[config.mk]
export PLATFORM = ihp-sg13g2
export DESIGN_NAME = weight_ram_loader
export DESIGN_NICKNAME = d
export VERILOG_FILES = /design/src/rtl/weight_loader_pkg.sv /design/src/rtl/weight_ram_loader_checksum_acc.sv /design/src/rtl/weight_ram_loader.sv
export SDC_FILE = /design/constraint.sdc
export NUM_CORES = 1
export LEC_CHECK = 0
export BUFFER_PORTS_ARGS = -buffer_cell sg13g2_buf_2
export CAP_MARGIN = 20
export CORE_MARGIN = 24
export CORE_UTILIZATION = 55
export DETAILED_ROUTE_END_ITERATION = 12
export PLACE_DENSITY = 0.77
export SETUP_SLACK_MARGIN = 0.05
export SYNTH_ARGS = -nofsm -noshare
export SYNTH_HDL_FRONTEND = slang
export SYNTH_SLANG_ARGS = --single-unit
[constraint.sdc]
create_clock -name clk -period 1.68 [get_ports clk]
set_input_delay 0.168 -clock clk [delete_from_list [all_inputs] [get_ports clk]]
set_output_delay 0.168 -clock clk [all_outputs]
set_load 0.05 [all_outputs]
[src/rtl/weight_loader_pkg.sv]
// Shared types and default geometry for the weight RAM loader.
// The state enum is exported so checkers can bind to the loader's state register.
package weight_loader_pkg;

   typedef enum logic [1:0] {
      ST_IDLE   = 2'd0,
      ST_LOAD   = 2'd1,
      ST_VERIFY = 2'd2,
      ST_DONE   = 2'd3
   } state_t;

   localparam int ADDR_W_DEF = 7;
   localparam int DATA_W_DEF = 8;
   localparam int DEPTH_DEF  = 128;
   localparam int COUNT_W    = 8;

endpackage

[src/rtl/weight_ram_loader_checksum_acc.sv]
// Modulo-2**DATA_W byte accumulator with synchronous clear.
// Used for both the load-side sum and the read-back sum.
module checksum_acc
   import weight_loader_pkg::*;
#(
   parameter int DATA_W = DATA_W_DEF
) (
   input  logic              clk,
   input  logic              reset,
   input  logic              clear,
   input  logic              add_en,
   input  logic [DATA_W-1:0] byte_in,
   output logic [DATA_W-1:0] sum
);

   always_ff @(posedge clk or negedge reset) begin
      if (!reset) begin
         sum <= '0;
      end else if (clear) begin
         sum <= '0;
      end else if (add_en) begin
         sum <= sum + byte_in;
      end
   end

endmodule

[src/rtl/weight_ram_loader.sv]
// Streams count weight bytes into a RAM starting at base_addr, then reads them
// back and compares the read-back sum against the load sum.
module weight_ram_loader
   import weight_loader_pkg::*;
#(
   parameter int ADDR_W = ADDR_W_DEF,
   parameter int DATA_W = DATA_W_DEF,
   parameter int DEPTH  = DEPTH_DEF
) (
   input  logic               clk,
   input  logic               reset,
   input  logic               start,
   input  logic [ADDR_W-1:0]  base_addr,
   input  logic [COUNT_W-1:0] count,
   input  logic [DATA_W-1:0]  in_data,
   input  logic               in_valid,
   output logic               in_ready,
   output logic               ram_we,
   output logic [ADDR_W-1:0]  ram_addr,
   output logic [DATA_W-1:0]  ram_din,
   input  logic [DATA_W-1:0]  ram_dout,
   output logic               busy,
   output logic               done,
   output logic               err,
   output logic [DATA_W-1:0]  checksum
);

   localparam logic [COUNT_W:0] DEPTH_L = (COUNT_W+1)'(DEPTH);

   // Handshake: a beat transfers on every clock edge where in_valid and in_ready
   // are both high; in_ready never depends on in_valid, and in_valid may drop at
   // any time without losing state.

   state_t               state;
   logic [ADDR_W-1:0]    base_q;
   logic [COUNT_W-1:0]   cnt_q;
   logic [COUNT_W-1:0]   acc_cnt;
   logic [COUNT_W-1:0]   vcnt;
   logic [DATA_W-1:0]    ver_sum;
   logic [DATA_W-1:0]    ver_sum_next;
   logic                 beat;
   logic                 start_ok;
   logic                 count_too_big;
   logic                 ver_add;

   assign beat          = (state == ST_LOAD) && in_valid && in_ready;
   assign start_ok      = (state == ST_IDLE) && start;
   assign count_too_big = {1'b0, count} > DEPTH_L;
   // Read data lags its address by one cycle, so the first VERIFY cycle adds nothing.
   assign ver_add       = (state == ST_VERIFY) && (vcnt != '0);
   assign ver_sum_next  = ver_sum + ram_dout;

   checksum_acc #(.DATA_W(DATA_W)) u_load_sum (
      .clk     (clk),
      .reset   (reset),
      .clear   (start_ok),
      .add_en  (beat),
      .byte_in (in_data),
      .sum     (checksum)
   );

   checksum_acc #(.DATA_W(DATA_W)) u_verify_sum (
      .clk     (clk),
      .reset   (reset),
      .clear   (start_ok),
      .add_en  (ver_add),
      .byte_in (ram_dout),
      .sum     (ver_sum)
   );

   always_ff @(posedge clk or negedge reset) begin
      if (!reset) begin
         state    <= ST_IDLE;
         base_q   <= '0;
         cnt_q    <= '0;
         acc_cnt  <= '0;
         vcnt     <= '0;
         in_ready <= 1'b0;
         ram_we   <= 1'b0;
         ram_addr <= '0;
         ram_din  <= '0;
         busy     <= 1'b0;
         done     <= 1'b0;
         err      <= 1'b0;
      end else begin
         ram_we <= 1'b0;
         done   <= 1'b0;
         case (state)
            ST_IDLE: begin
               if (start) begin
                  base_q  <= base_addr;
                  cnt_q   <= count;
                  acc_cnt <= '0;
                  vcnt    <= '0;
                  busy    <= 1'b1;
                  if (count == '0) begin
                     state <= ST_DONE;
                     done  <= 1'b1;
                     err   <= 1'b0;
                  end else if (count_too_big) begin
                     state <= ST_DONE;
                     done  <= 1'b1;
                     err   <= 1'b1;
                  end else begin
                     state    <= ST_LOAD;
                     in_ready <= 1'b1;
                     err      <= 1'b0;
                  end
               end
            end
            ST_LOAD: begin
               if (beat) begin
                  ram_we   <= 1'b1;
                  ram_addr <= base_q + ADDR_W'(acc_cnt);
                  ram_din  <= in_data;
                  acc_cnt  <= acc_cnt + 1'b1;
                  if (acc_cnt == cnt_q - 1'b1) in_ready <= 1'b0;
               end else if (!in_ready) begin
                  // Final write is on the bus this cycle; present the first read address next.
                  state    <= ST_VERIFY;
                  ram_addr <= base_q;
               end
            end
            ST_VERIFY: begin
               vcnt <= vcnt + 1'b1;
               if ((vcnt + 1'b1) < cnt_q) ram_addr <= base_q + ADDR_W'(vcnt + 1'b1);
               if (vcnt == cnt_q) begin
                  err   <= (ver_sum_next != checksum);
                  state <= ST_DONE;
                  done  <= 1'b1;
               end
            end
            ST_DONE: begin
               state <= ST_IDLE;
               busy  <= 1'b0;
            end
            default: state <= ST_IDLE;
         endcase
      end
   end

endmodule

==> results.md, run 1 <==
- TritonCTS built the clock tree.
- The critical path startpoint is vcnt[2].
- Entering global routing, the biggest net connects 17 pins.
- The floorplan has 32 rows.
- The number of maximum-capacitance constraint violations is 0.
- Of the cells placed in the final design, the portion with a size suffix greater than 1 is about an eighth.
- Ranked by instance count, the synthesized netlist is headed by o21ai_1, dfrbpq_1, nor2_1.
- After detailed routing, the average wire length per cell comes to roughly 25 microns.
- The part of the cycle the worst path needs is a little over nine tenths.
- Among all flip-flop cells after synthesis, the most frequent one is dfrbpq_1.
- Walking the worst path, the cells encountered are and4_2, nand4_1, xor2_1, o21ai_1, o21ai_1, nand3_1, o21ai_1, buf_4, mux2_1.
- The count of TritonRoute iterations in the first routing pass is 5.
- The leakage power figure is a little under 400 nW.
- The core box area is around 15000 sq um.
- Of the post-synthesis cell area, the dominant cell type holds between 30% and 40%.
- The area of the mapped netlist is 8676 sq um.
- When the netlist entered floorplanning its net count stood at ~630.
- The global-route wire length before repair is 27590 microns.
- The maximum clock insertion buffer count is 2.
- The detailed placer's ending HPWL is 13590 microns.
- The buffer and inverter count on the worst path is 1.
- The delay of the slowest cell on the worst path is roughly 0.2 ns.
- The antenna cell count is 0.
- The nature of the critical path endpoint is a flip-flop.
- The core occupancy in the finished layout is 65.73%.
- The number of global-route vias before repair is roughly 4300.
- The post-layout instance area is about 10000 sq um.
- IR analysis of the VDD net gives a maximum drop of between 10 and 15 mV.
- The startpoint of the most critical hold path is in_data[0].
- The highest-delay cell along the critical path is dfrbpq_1.
- The die covers ~30000 sq um.
- In this run the worst hold path is classified as input port to flip-flop.
- For this run, the total global-route usage over all layers was measured as around 7.8%.
- The number of antenna violations at the first check in global routing is 0.
- The checks that failed: fanout limit.
- The max-slew headroom at the worst pin is 82.26%.
- Setup violations remaining at the end of the flow were counted as 0.
- In this run the count of I/O pins placed on the die edge is 63.
- The standard cell area after detailed placement is a little over 9000 sq um.
- The most frequent cell on the critical path is o21ai_1.
- The inserted tap cell count is 0.
- The number of pins exceeding their max-slew limit in the final report was 0.
- The total overflow reported by the global router is 0.
- The family with the most delay on the worst path is simple AND/OR/NAND/NOR gates.
- The number of DRC violations after detailed-routing iteration 0 is ~440.
- The critical path is of the flip-flop to flip-flop type.
- Buffers placed on the I/O ports in this run total 62.
- Clock latency on the worst-skew pair, taken at its later pin, is between 0.3 and 0.4 ns.
- The power per unit of standard cell area is around 840 nW/um^2.
- The final clock skew is 0.01101 ns.
- Of the synthesized area, sequential elements account for just under 40%.
- The post-synthesis cell count is 592.
- The mean number of vias per cell is ~6.4.
- The count of nets left with antenna violations once routing finished came out at 0.
- The root buffer cell chosen for the clock tree is buf_4.
- The worst path in the final design needs a cycle of 1.600 ns, including I/O delays and setup.
- The post-layout net count is 729.
- The die is approximately 170 microns wide.
- Buffers inserted during clock tree synthesis total 17.
- Of all nets on the critical path, the largest fanout is 7.
- The largest total area in the synthesized netlist belongs to dfrbpq_1.
- The final hold violation count is 0.
- Setup repair after global routing could not meet its margin everywhere.
- For the worst setup path, the data arrival time is roughly 1.8 ns.
- The endpoint required time on the critical path is 1.90 ns.
- The total via count after detailed routing is around 4500.
- The area growth from synthesis to layout is 14.81%.
- The reg-to-reg startpoint is vcnt[2].
- The detailed-route DRC error count is 0.
- The initial utilization of the core area, before any placement, comes to a little under three fifths.
- The floorplan step set the die height to between 150 and 200 microns.
- The type of element launching the critical path is a flip-flop.
- The aggregate routed wire length is roughly 18000 microns.
- Sorting the synthesized cells by area gives the leading types as dfrbpq_1, o21ai_1, xnor2_1.
- For the pin with the worst max-slew slack, the measured transition is 0.4448 ns.
- The number of clock sinks seen by CTS is between 60 and 70.
- In this run the number of H-tree levels came out at 4.
- By instance count, the leading cell after synthesis is o21ai_1.
- The flow ran to the end, but the final reports show violations.
- For this run, the number of Yosys warnings is 1.
- After clock tree synthesis, the clock-pin slew on the worst setup and hold paths is about 0.03 ns.
- The max-fanout violation count was 1.
- The number of different library cells used by synthesis comes to 30.
- Routability-driven placement finished with a final weighted congestion of just over 0.5.
- For this run, the top clock speed supported by timing is 0.6250 GHz.
- The count of state elements after synthesis is 69.
- The mean area per synthesized cell is 14.66 sq um.
## layout by cell type, fill, tap and decap left out
master / synthesis / layout
and4_1: 1 / 1
nand3b_1: 4 / 4
nand2b_1: 15 / 14
nand2_1: 45 / 45
nor3_1: 22 / 22
nand3_1: 21 / 21
or2_1: 5 / 5
a21o_1: 25 / 25
or3_1: 1 / 1
mux2_1: 30 / 30
buf_1: 44 / 49
inv_1: 23 / 33
dfrbpq_1: 69 / 69
or4_1: 2 / 2
a221oi_1: 4 / 4
nand4_1: 5 / 5
buf_2: 5 / 69
buf_4: 1 / 4
nor2_1: 50 / 50
a21oi_2: 0 / 1
and4_2: 1 / 1
xnor2_1: 43 / 43
nand2b_2: 0 / 1
xor2_1: 21 / 21
a21oi_1: 33 / 32
o21ai_1: 72 / 72
nor4_1: 9 / 9
and3_1: 2 / 2
inv_2: 0 / 1
nor2b_1: 9 / 9
and2_1: 10 / 10
dlygate4sd3_1: 0 / 15
a22oi_1: 17 / 17
buf_8: 3 / 16
## cell families (layout without fill, tap and decap cells)
family | Yosys count | in the layout | synth area share (%)
buf+inv | 76 | 187 | 6.630
compound gates | 151 | 151 | 17.43
xor+xnor | 64 | 64 | 10.71
mux | 30 | 30 | 6.274
simple gates | 202 | 202 | 19.99
flops | 69 | 69 | 38.96
## worst paths after layout
kind	endpoint	slack, ns	cells after the start
max in group asynchronous	cnt_q[6]	1.03	3
hold reg to reg	ram_din[5]	0.29	2
min in group asynchronous	ram_din[4]	0.09	1
setup / recovery	ram_addr[3]	0.08	9
setup reg to reg	ram_addr[3]	0.08	9
hold / removal	ram_din[0]	0.03	3
## layout make-up
cell class,instances,area (sq um)
clock buffer,17,391.9
clock inverter,11,59.88
fill,755,5193
inverter,23,127.0
multi-input combinational,447,4732
sequential,69,3380
timing repair buffer,136,1270
## tightest hold or removal path, stage by stage
cell and delay, ns:
buf_2 0.07, nand2_1 0.05, o21ai_1 0.04
## per-stage QoR
step | hold WS [ns] | instances | power [mW] | TNS [ns] | setup WS [ns]
5_1_grt | 0.01089 | 703 | 8.866 | -0.1446 | -0.03112
3_5_place_dp | 0.2827 | 656 | 7.065 | 0 | 0.01257
4_1_cts | 0.005616 | 685 | 8.303 | 0 | 0.05576
2_1_floorplan | 0.2636 | 592 | 6.246 | 0 | 0.2012
3_3_place_gp | 0.2746 | 656 | 6.947 | 0 | 0.08714
6_report | 0.03327 | 703 | 8.350 | 0 | 0.07988
## metal layers
layer	routed length [microns]	vias to the layer above	global-route usage, %
Metal3	7397	182	11.67
Metal5	15	-	0
Metal1	-	2292	-
Metal2	9285	2035	20.46
Metal4	930	4	0.1021
## flip-flops by register name, indices dropped and copies added (netlist names)
signal / cells
in_ready: 1
base_q: 7
acc_cnt: 8
ram_din: 8
cnt_q: 8
u_load_sum.sum: 8
busy: 1
ram_addr: 7
err: 1
vcnt: 8
done: 1
ram_we: 1
state: 2
u_verify_sum.sum: 8
## timing repair
action / 4_1_cts / 5_1_grt
hold endpoints to repair: 1 / 14
setup buffers: 0 / 4
resized for setup: 2 / 8
setup endpoints to repair: 7 / 7
hold buffers: 1 / 14
pin swaps: 0 / 7
## report_power, final
group          total [mW]  internal, mW  switching (mW)
combinational        3.53          1.51            2.02
clock                1.21         0.737           0.472
sequential           3.61          3.13           0.482
No activity file was read; power rests on OpenSTA's default activity.
==> run 2, diff against run 1 <==
Settings changed: MAX_ROUTING_LAYER set to Metal4.
==> run 2 against run 1 <==
  * Setup slack improved by 0.016 ns
  * Sequential power about the same
  * Final cell count fell by 0.14%
  * Die area unchanged
  * Total power about the same
  * Fmax is 0.99% higher
  * Count of clock-buffer cells in the layout is the same
  * Global-route usage increased by 3.0 points
  * The flow still finishes with violations (fanout limit)
  * Sequential share of layout area is 0.056 points higher
  * First-iteration DRC count fell by 29%
  * Critical path depth unchanged
  * Wire length barely moved
==> results.md, run 2 (synthesis results as in run 1) <==
- For the worst flop-to-flop path, the logic depth is 9.
- The worst register-to-register path begins at vcnt[2].
- The final hold violation count is 0.
- For this run, the post-layout net count is roughly 730.
- The final setup violation count is 0.
- Data on the critical path arrives at its endpoint at between 1.5 and 2 ns.
- The highest ir drop seen on vdd is ~14 mV.
- The mean number of vias per cell is between 6 and 7.
- The highest achievable clock rate is approximately 0.63 GHz.
- For this run, design rule violations remaining after detail routing come to 0.
- The core occupancy in the finished layout is 65.63%.
- The number of antenna violations at the first check in global routing is 0.
- The global-route wire length before repair is 27660 microns.
- The final route contains 4500 vias.
- The total design power is 8.358 mW.
- The share of total power in the clock network is 14.5%.
- The port buffer count is between 60 and 70.
- The endpoint required time on the critical path is 1.90 ns.
- Routability-driven placement finished with a final weighted congestion of approximately 0.63.
- At the later pin of the worst-skew pair, clock insertion delay measures 0.34 ns.
- For the pin with the worst max-slew slack, the measured transition is about 0.44 ns.
- The max-fanout violation count is 1.
- The initial core utilization is roughly 57%.
- During tapcell insertion the tool placed 0 well taps.
- The detailed placer's ending HPWL is 13590 microns.
- After layout, the minimum clock period comes to around 1.6 ns.
- In this run, CTS created clock tree buffers numbering 17.
- The internal power of the cells totals approximately 5.4 mW.
- The floorplan has 32 rows.
- The leakage power figure is 388.8 nW.
- STA classifies the critical path startpoint as a flip-flop.
- The flop-to-flop setup slack is between 0.09 and 0.1 ns.
- Summed over all nets, the switching power comes to 2.982 mW.
- Hold timing on the final database bottoms out at a slack of approximately 0.037 ns.
- Setup slack on the critical path of the routed design comes to roughly 0.096 ns.
- The total instance count after detailed placement is 656.
- Before CTS, the worst setup slack after placement is 0.01257 ns.
- The die is about 170 microns wide.
- The total routing resource utilization after global routing is a little over a tenth.
- The sum of negative setup slack is 0 ns.
- Summing all non-filler instances in the final layout gives an area of between 9000 and 10000 sq um.
- Power spread over the standard cell area amounts to 840.4 nW/um^2.
- The endpoint of the worst register-to-register path is ram_addr[6].
- The count of TritonRoute iterations in the first routing pass is 5.
- The remaining antenna violation count after routing is 0.
- The checks that failed: fanout limit.
- The root buffer cell chosen for the clock tree is buf_4.
- The net switching share of the total power is a little over a third.
- The class of the worst hold path is input port to flip-flop.
- In the layout the commonest cells are o21ai_1, dfrbpq_1, buf_2.
- The average detailed-routed wire length per instance is around 25 microns.
- The critical path startpoint is vcnt[2].
- CTS saw 69 sinks.
- The max-slew headroom at the worst pin is ~80%.
- The top-level port count is 63.
- The endpoint of the most critical setup path is ram_addr[6].
- By startpoint and endpoint, the worst setup path is classified as flip-flop to flip-flop.
- Entering global routing, the biggest net connects 17 pins.
- Leaving out fill and tap cells, the most frequent cell in the layout is o21ai_1.
- After the first detailed-routing iteration, the DRC count stood at 313.
- Of all nets on the critical path, the largest fanout is 7.
- The part of the cycle the worst path needs is between 90% and 100%.
- The final clock skew is approximately 0.0080 ns.
- Summed over all layers, the global routing overflow is 0.
- The startpoint identified for the worst hold timing path is in_data[0].
- The worst hold path stage count is 3.
- The aggregate routed wire length is 17640 microns.
- The antenna cell count is 0.
- TritonCTS built the clock tree.
- The clock-pin transition on the worst setup and hold timing paths is 0.03 ns.
- The H-tree depth is 4.
- Setup repair after global routing could not meet its margin everywhere.
- The number of global-route vias before repair was around 4300.
- Counting along the longest clock path gives a buffer depth of 2.
- The number of standard cells in the final layout excluding fillers is 702.
- In the final layout, the share of cells above drive strength 1 is 13.25%.
- The number of maximum-capacitance constraint violations is 0.
- The flow ran to the end, but the final reports show violations.
- STA classifies the critical path endpoint as a flip-flop.
- The part of the power in combinational logic is a little over two fifths.
- Summing all placed instances gives a cell area of roughly 9200 sq um.
- Compared with the post-synthesis result, the final layout area differs by 14.62%.
- The number of pins exceeding their max-slew limit in the final report came to 0.
- The die boundary height is ~170 microns.
- In this run, flip-flops and latches consume 43.2% of the power.
- The region available for standard cell placement spans around 15000 sq um.
- The full die area is 30140 sq um.
run 2: routing by layer:
layer	up-vias	track usage (%)	wire length, microns
Metal1	2292	-	-
Metal2	2026	20.40	9355
Metal3	182	11.71	7402
Metal4	0	0.1021	883
Metal5	-	-	0
run 2: layout make-up:
type / count / area [sq um]
Clock buffer: 17 / 391.9
Clock inverter: 11 / 59.88
Fill cell: 756 / 5209
Inverter: 23 / 127.0
Multi-Input combinational cell: 447 / 4732
Sequential cell: 69 / 3380
Timing Repair Buffer: 135 / 1254
run 2: critical path: stages, from the launching register on:
cell and delay, ns:
dfrbpq_1 0.20, buf_1 0.16, o21ai_1 0.10, a221oi_1 0.31, nor4_1 0.11, nor4_1 0.21
xnor2_1 0.13, nor2_1 0.05, a21oi_1 0.09, mux2_1 0.10
run 2: worst min-delay path by stage:
stage | endpoint | slack [ns]
floorplan | cnt_q[3] | 0.26
finish | ram_din[0] | 0.04
global placement | ram_din[5] | 0.27
global route | cnt_q[7] | 0.004
detailed placement | ram_din[5] | 0.28
CTS | base_q[3] | 0.006
run 2: timing repair:
item,4_1_cts,5_1_grt
hold buffers,1,13
setup buffers,0,4
endpoints found under the hold margin,1,13
gates resized for setup,2,8
endpoints found under the setup margin,7,7
pin swaps,0,7
run 2: power groups by stage:
stage	Combinational, mW	Sequential [mW]	Clock, mW
2_1_floorplan	2.44	3.81	0
3_3_place_gp	3.33	3.61	0
3_5_place_dp	3.43	3.63	0
4_1_cts	3.46	3.62	1.23
5_1_grt	3.85	3.69	1.32
6_report	3.53	3.61	1.21
==> run 3, diff against run 2 <==
Settings changed: CORE_MARGIN 24 to 25, CTS_BUF_LIST set to sg13g2_buf_4 sg13g2_buf_8 sg13g2_buf_16.
==> run 3 against run 2 <==
  * The flow still finishes with violations (fanout limit)
  * Sequential cell count unchanged
  * Hold slack better by 0.0086 ns
  * Combinational power up 3%
  * Final cell count rose by 3.3%
  * Sequential power barely moved
  * Clock skew is 0.0011 ns lower
  * First-iteration DRC count increased by 42%
  * Fmax decreased by 0.58%
  * Critical endpoint is now ram_addr[1]
==> results.md, run 3 (synthesis results as in run 1) <==
- The width of the die is between 150 and 200 microns.
- The first routing iteration left approximately 440 violations.
- Across all layers, the routed design uses between 4000 and 5000 vias.
- The core occupancy in the finished layout is a little over two thirds.
- The detailed router put a total of ~10000 microns of wire on Metal2.
- The power per unit of standard cell area is roughly 880 nW/um^2.
- The die covers between 30000 and 40000 sq um.
- Setup repair after global routing could not meet its margin everywhere.
- The die is 175.6 microns tall.
- The clock insertion delay at the later pin of the skew report is roughly 0.46 ns.
- Row generation in the floorplan step produced 32 rows.
- Summed over all cells, the static leakage comes to 360.5 nW.
- The number of pins exceeding their max-slew limit in the final report came to 0.
- The worst slack after detailed placement is -0.02119 ns.
- The part of the cycle the worst path needs is between 90 and 100%.
- The worst path setup slack after routing is just under 0.09 ns.
- The top fanout value on the critical path is 7.
- The type of element launching the critical path is a flip-flop.
- The largest single stage delay on the critical path is approximately 0.21 ns.
- The detailed-route DRC error count is 0.
- The flow inserted 0 tap cells.
- The class of the worst hold path is input port to flip-flop.
- The arrival time at the worst endpoint is about 1.9 ns.
- The signal on the critical path passes through and4_2, nand4_1, xor2_1, o21ai_1, o21ai_1, nand3_1, o21ai_1, buf_4, mux2_1.
- The nature of the critical path endpoint is a flip-flop.
- Across the routed clock network, the largest skew measured is between 0.006 and 0.007 ns.
- Timing would allow up to 0.6275 GHz.
- The average detailed-routed wire length per instance is roughly 26 microns.
- The library cell used most frequently in the layout, excluding fill and tap cells, is o21ai_1.
- Once layout is complete, the cells apart from fillers number 725.
- The flop-to-flop setup slack is 0.09 ns.
- Counting the buffers created by CTS gives 17.
- The mean number of vias per cell is 6.484.
- The maximum number of pins on one net before global-route repair is 17.
- The TritonCTS clock tree is done.
- Combinational logic burns about two fifths of the power.
- The count of TritonRoute iterations in the first routing pass is 5.
- The top cell types in the final layout, fill and taps aside, are o21ai_1, buf_2, dfrbpq_1.
- Final hold analysis gives a worst-case slack of ~0.046 ns.
- Across the VDD grid, the largest voltage drop is 14.89 mV.
- The total Metal3 wirelength after detailed routing is between 7000 and 8000 microns.
- The max-fanout violation count came to 1.
- The antenna cell count is 0.
- Compared with the post-synthesis result, the final layout area differs by 21.75%.
- The endpoint required time on the critical path is between 2 and 2.5 ns.
- The post-route netlist has between 10% and 20% of its cells at a drive strength greater than 1.
- The internal portion of the total power is a little over 6 mW.
- The highest-delay cell along the critical path is dfrbpq_2.
- The number of antenna violations at the first check in global routing was 0.
- The total overflow reported by the global router is 0.
- The run finished, with violations left.
- The number of placed instances, taps included, is around 660.
- After layout, the minimum clock period comes to between 1.5 and 2 ns.
- The final reports fail on fanout limit.
- The share of total power in the clock network is ~22%.
- The switching power total is roughly 3.2 mW.
- The aggregate routed wire length is roughly 19000 microns.
- The clock passes through at most 2 buffers.
- Setup violations remaining at the end of the flow were counted as 0.
- Sequential cells burn 38.6% of the power.
- For this design, the sink count on the clock tree is between 60 and 70.
- In this run the tightest slew margin relative to its limit is about 80%.
- The category of the most critical setup path is flip-flop to flip-flop.
- The clock-pin transition on the worst setup and hold timing paths is 0.03 ns.
- The total design power is roughly 9.3 mW.
- 63 I/O pins were placed.
- The total area inside the core boundary comes to around 15000 sq um.
- Counting stages on the worst path, the most repeated cell is o21ai_1.
- The number of maximum-capacitance constraint violations is 0.
- The detailed placer's ending HPWL is around 14000 microns.
- At the end of routability-driven placement, the weighted congestion stood at about 0.63.
- Detailed routing placed a total of 1160 microns of wire on Metal4.
- In this run the number of H-tree levels came out at 4.
- The port buffer count is 62.
- For this run, the total global-route usage over all layers was measured as roughly an eighth.
- The number of global-route vias before repair is 4496.
- The slew at the pin closest to its max-slew limit is 0.4423 ns.
- The tree is rooted in a buf_4.
- After the last flow step, the layout net total stands at about 750.
- The initial core utilization is a little under three fifths.
- Of the total power, the share spent switching nets is between 30% and 40%.
- The final hold violation count is 0.
- The remaining antenna violation count after routing is 0.
- The global-route wire length before repair is about 30000 microns.
## run 3: critical path, delay by kind of cell, from the launching register on
family,cells,cell delay [ns]
DFF,1,0.21
AOI/OAI and AO/OA,3,0.31
buffers and inverters,1,0.17
and+or+nand+nor,3,0.47
muxes,1,0.17
xor gates and xnor gates,1,0.14
## run 3: per-stage QoR
| step | TNS, ns | area, sq um |
|---|---|---|
| 2_1_floorplan | 0 | 8676 |
| 3_3_place_gp | 0 | 9241 |
| 3_5_place_dp | -0.07449 | 9241 |
| 4_1_cts | 0 | 10510 |
| 5_1_grt | -0.03691 | 10560 |
| 6_report | 0 | 10560 |
## run 3: what timing repair did
action	4_1_cts	5_1_grt
hold endpoints to repair	32	0
setup buffers	4	5
pin swaps	0	6
resized for setup	1	6
hold buffers	26	0
setup endpoints to repair	7	9
## run 3: final timing paths
path | startpoint | endpoint | cells after the start
worst max-delay path | vcnt[2] | ram_addr[1] | 9
worst min-delay path | ram_dout[6] | u_verify_sum.sum[6] | 4
worst max register to register | vcnt[2] | ram_addr[1] | 9
worst min register to register | u_verify_sum.sum[7] | u_verify_sum.sum[7] | 2
max in group asynchronous | reset | acc_cnt[0] | 4
min in group asynchronous | reset | u_load_sum.sum[5] | 2
## run 3: layout make-up
class / instances / area (sq um)
clock buffers: 17 / 740.3
clock inverters: 11 / 59.88
fillers: 706 / 4532
inverters: 23 / 125.2
multi-input cells: 447 / 4732
flip-flops and latches: 69 / 3384
repair buffers: 158 / 1522
## run 3: power by group through the flow
stage	registers [mW]	logic [mW]	clock network (mW)
3_3_place_gp	3.59	3.39	0
3_5_place_dp	3.61	3.51	0
6_report	3.59	3.65	2.07
2_1_floorplan	3.81	2.44	0
4_1_cts	3.59	3.59	2.10
5_1_grt	3.66	3.99	2.19
## run 3: per-layer routing
metal | share of wire, % | global-route usage [%] | vias to the layer above
Metal2 | 54 | 22.73 | 2158
Metal5 | 0 | - | -
Metal4 | 6.1 | 0.04332 | 0
Metal3 | 40 | 12.07 | 207
Metal1 | - | - | 2336
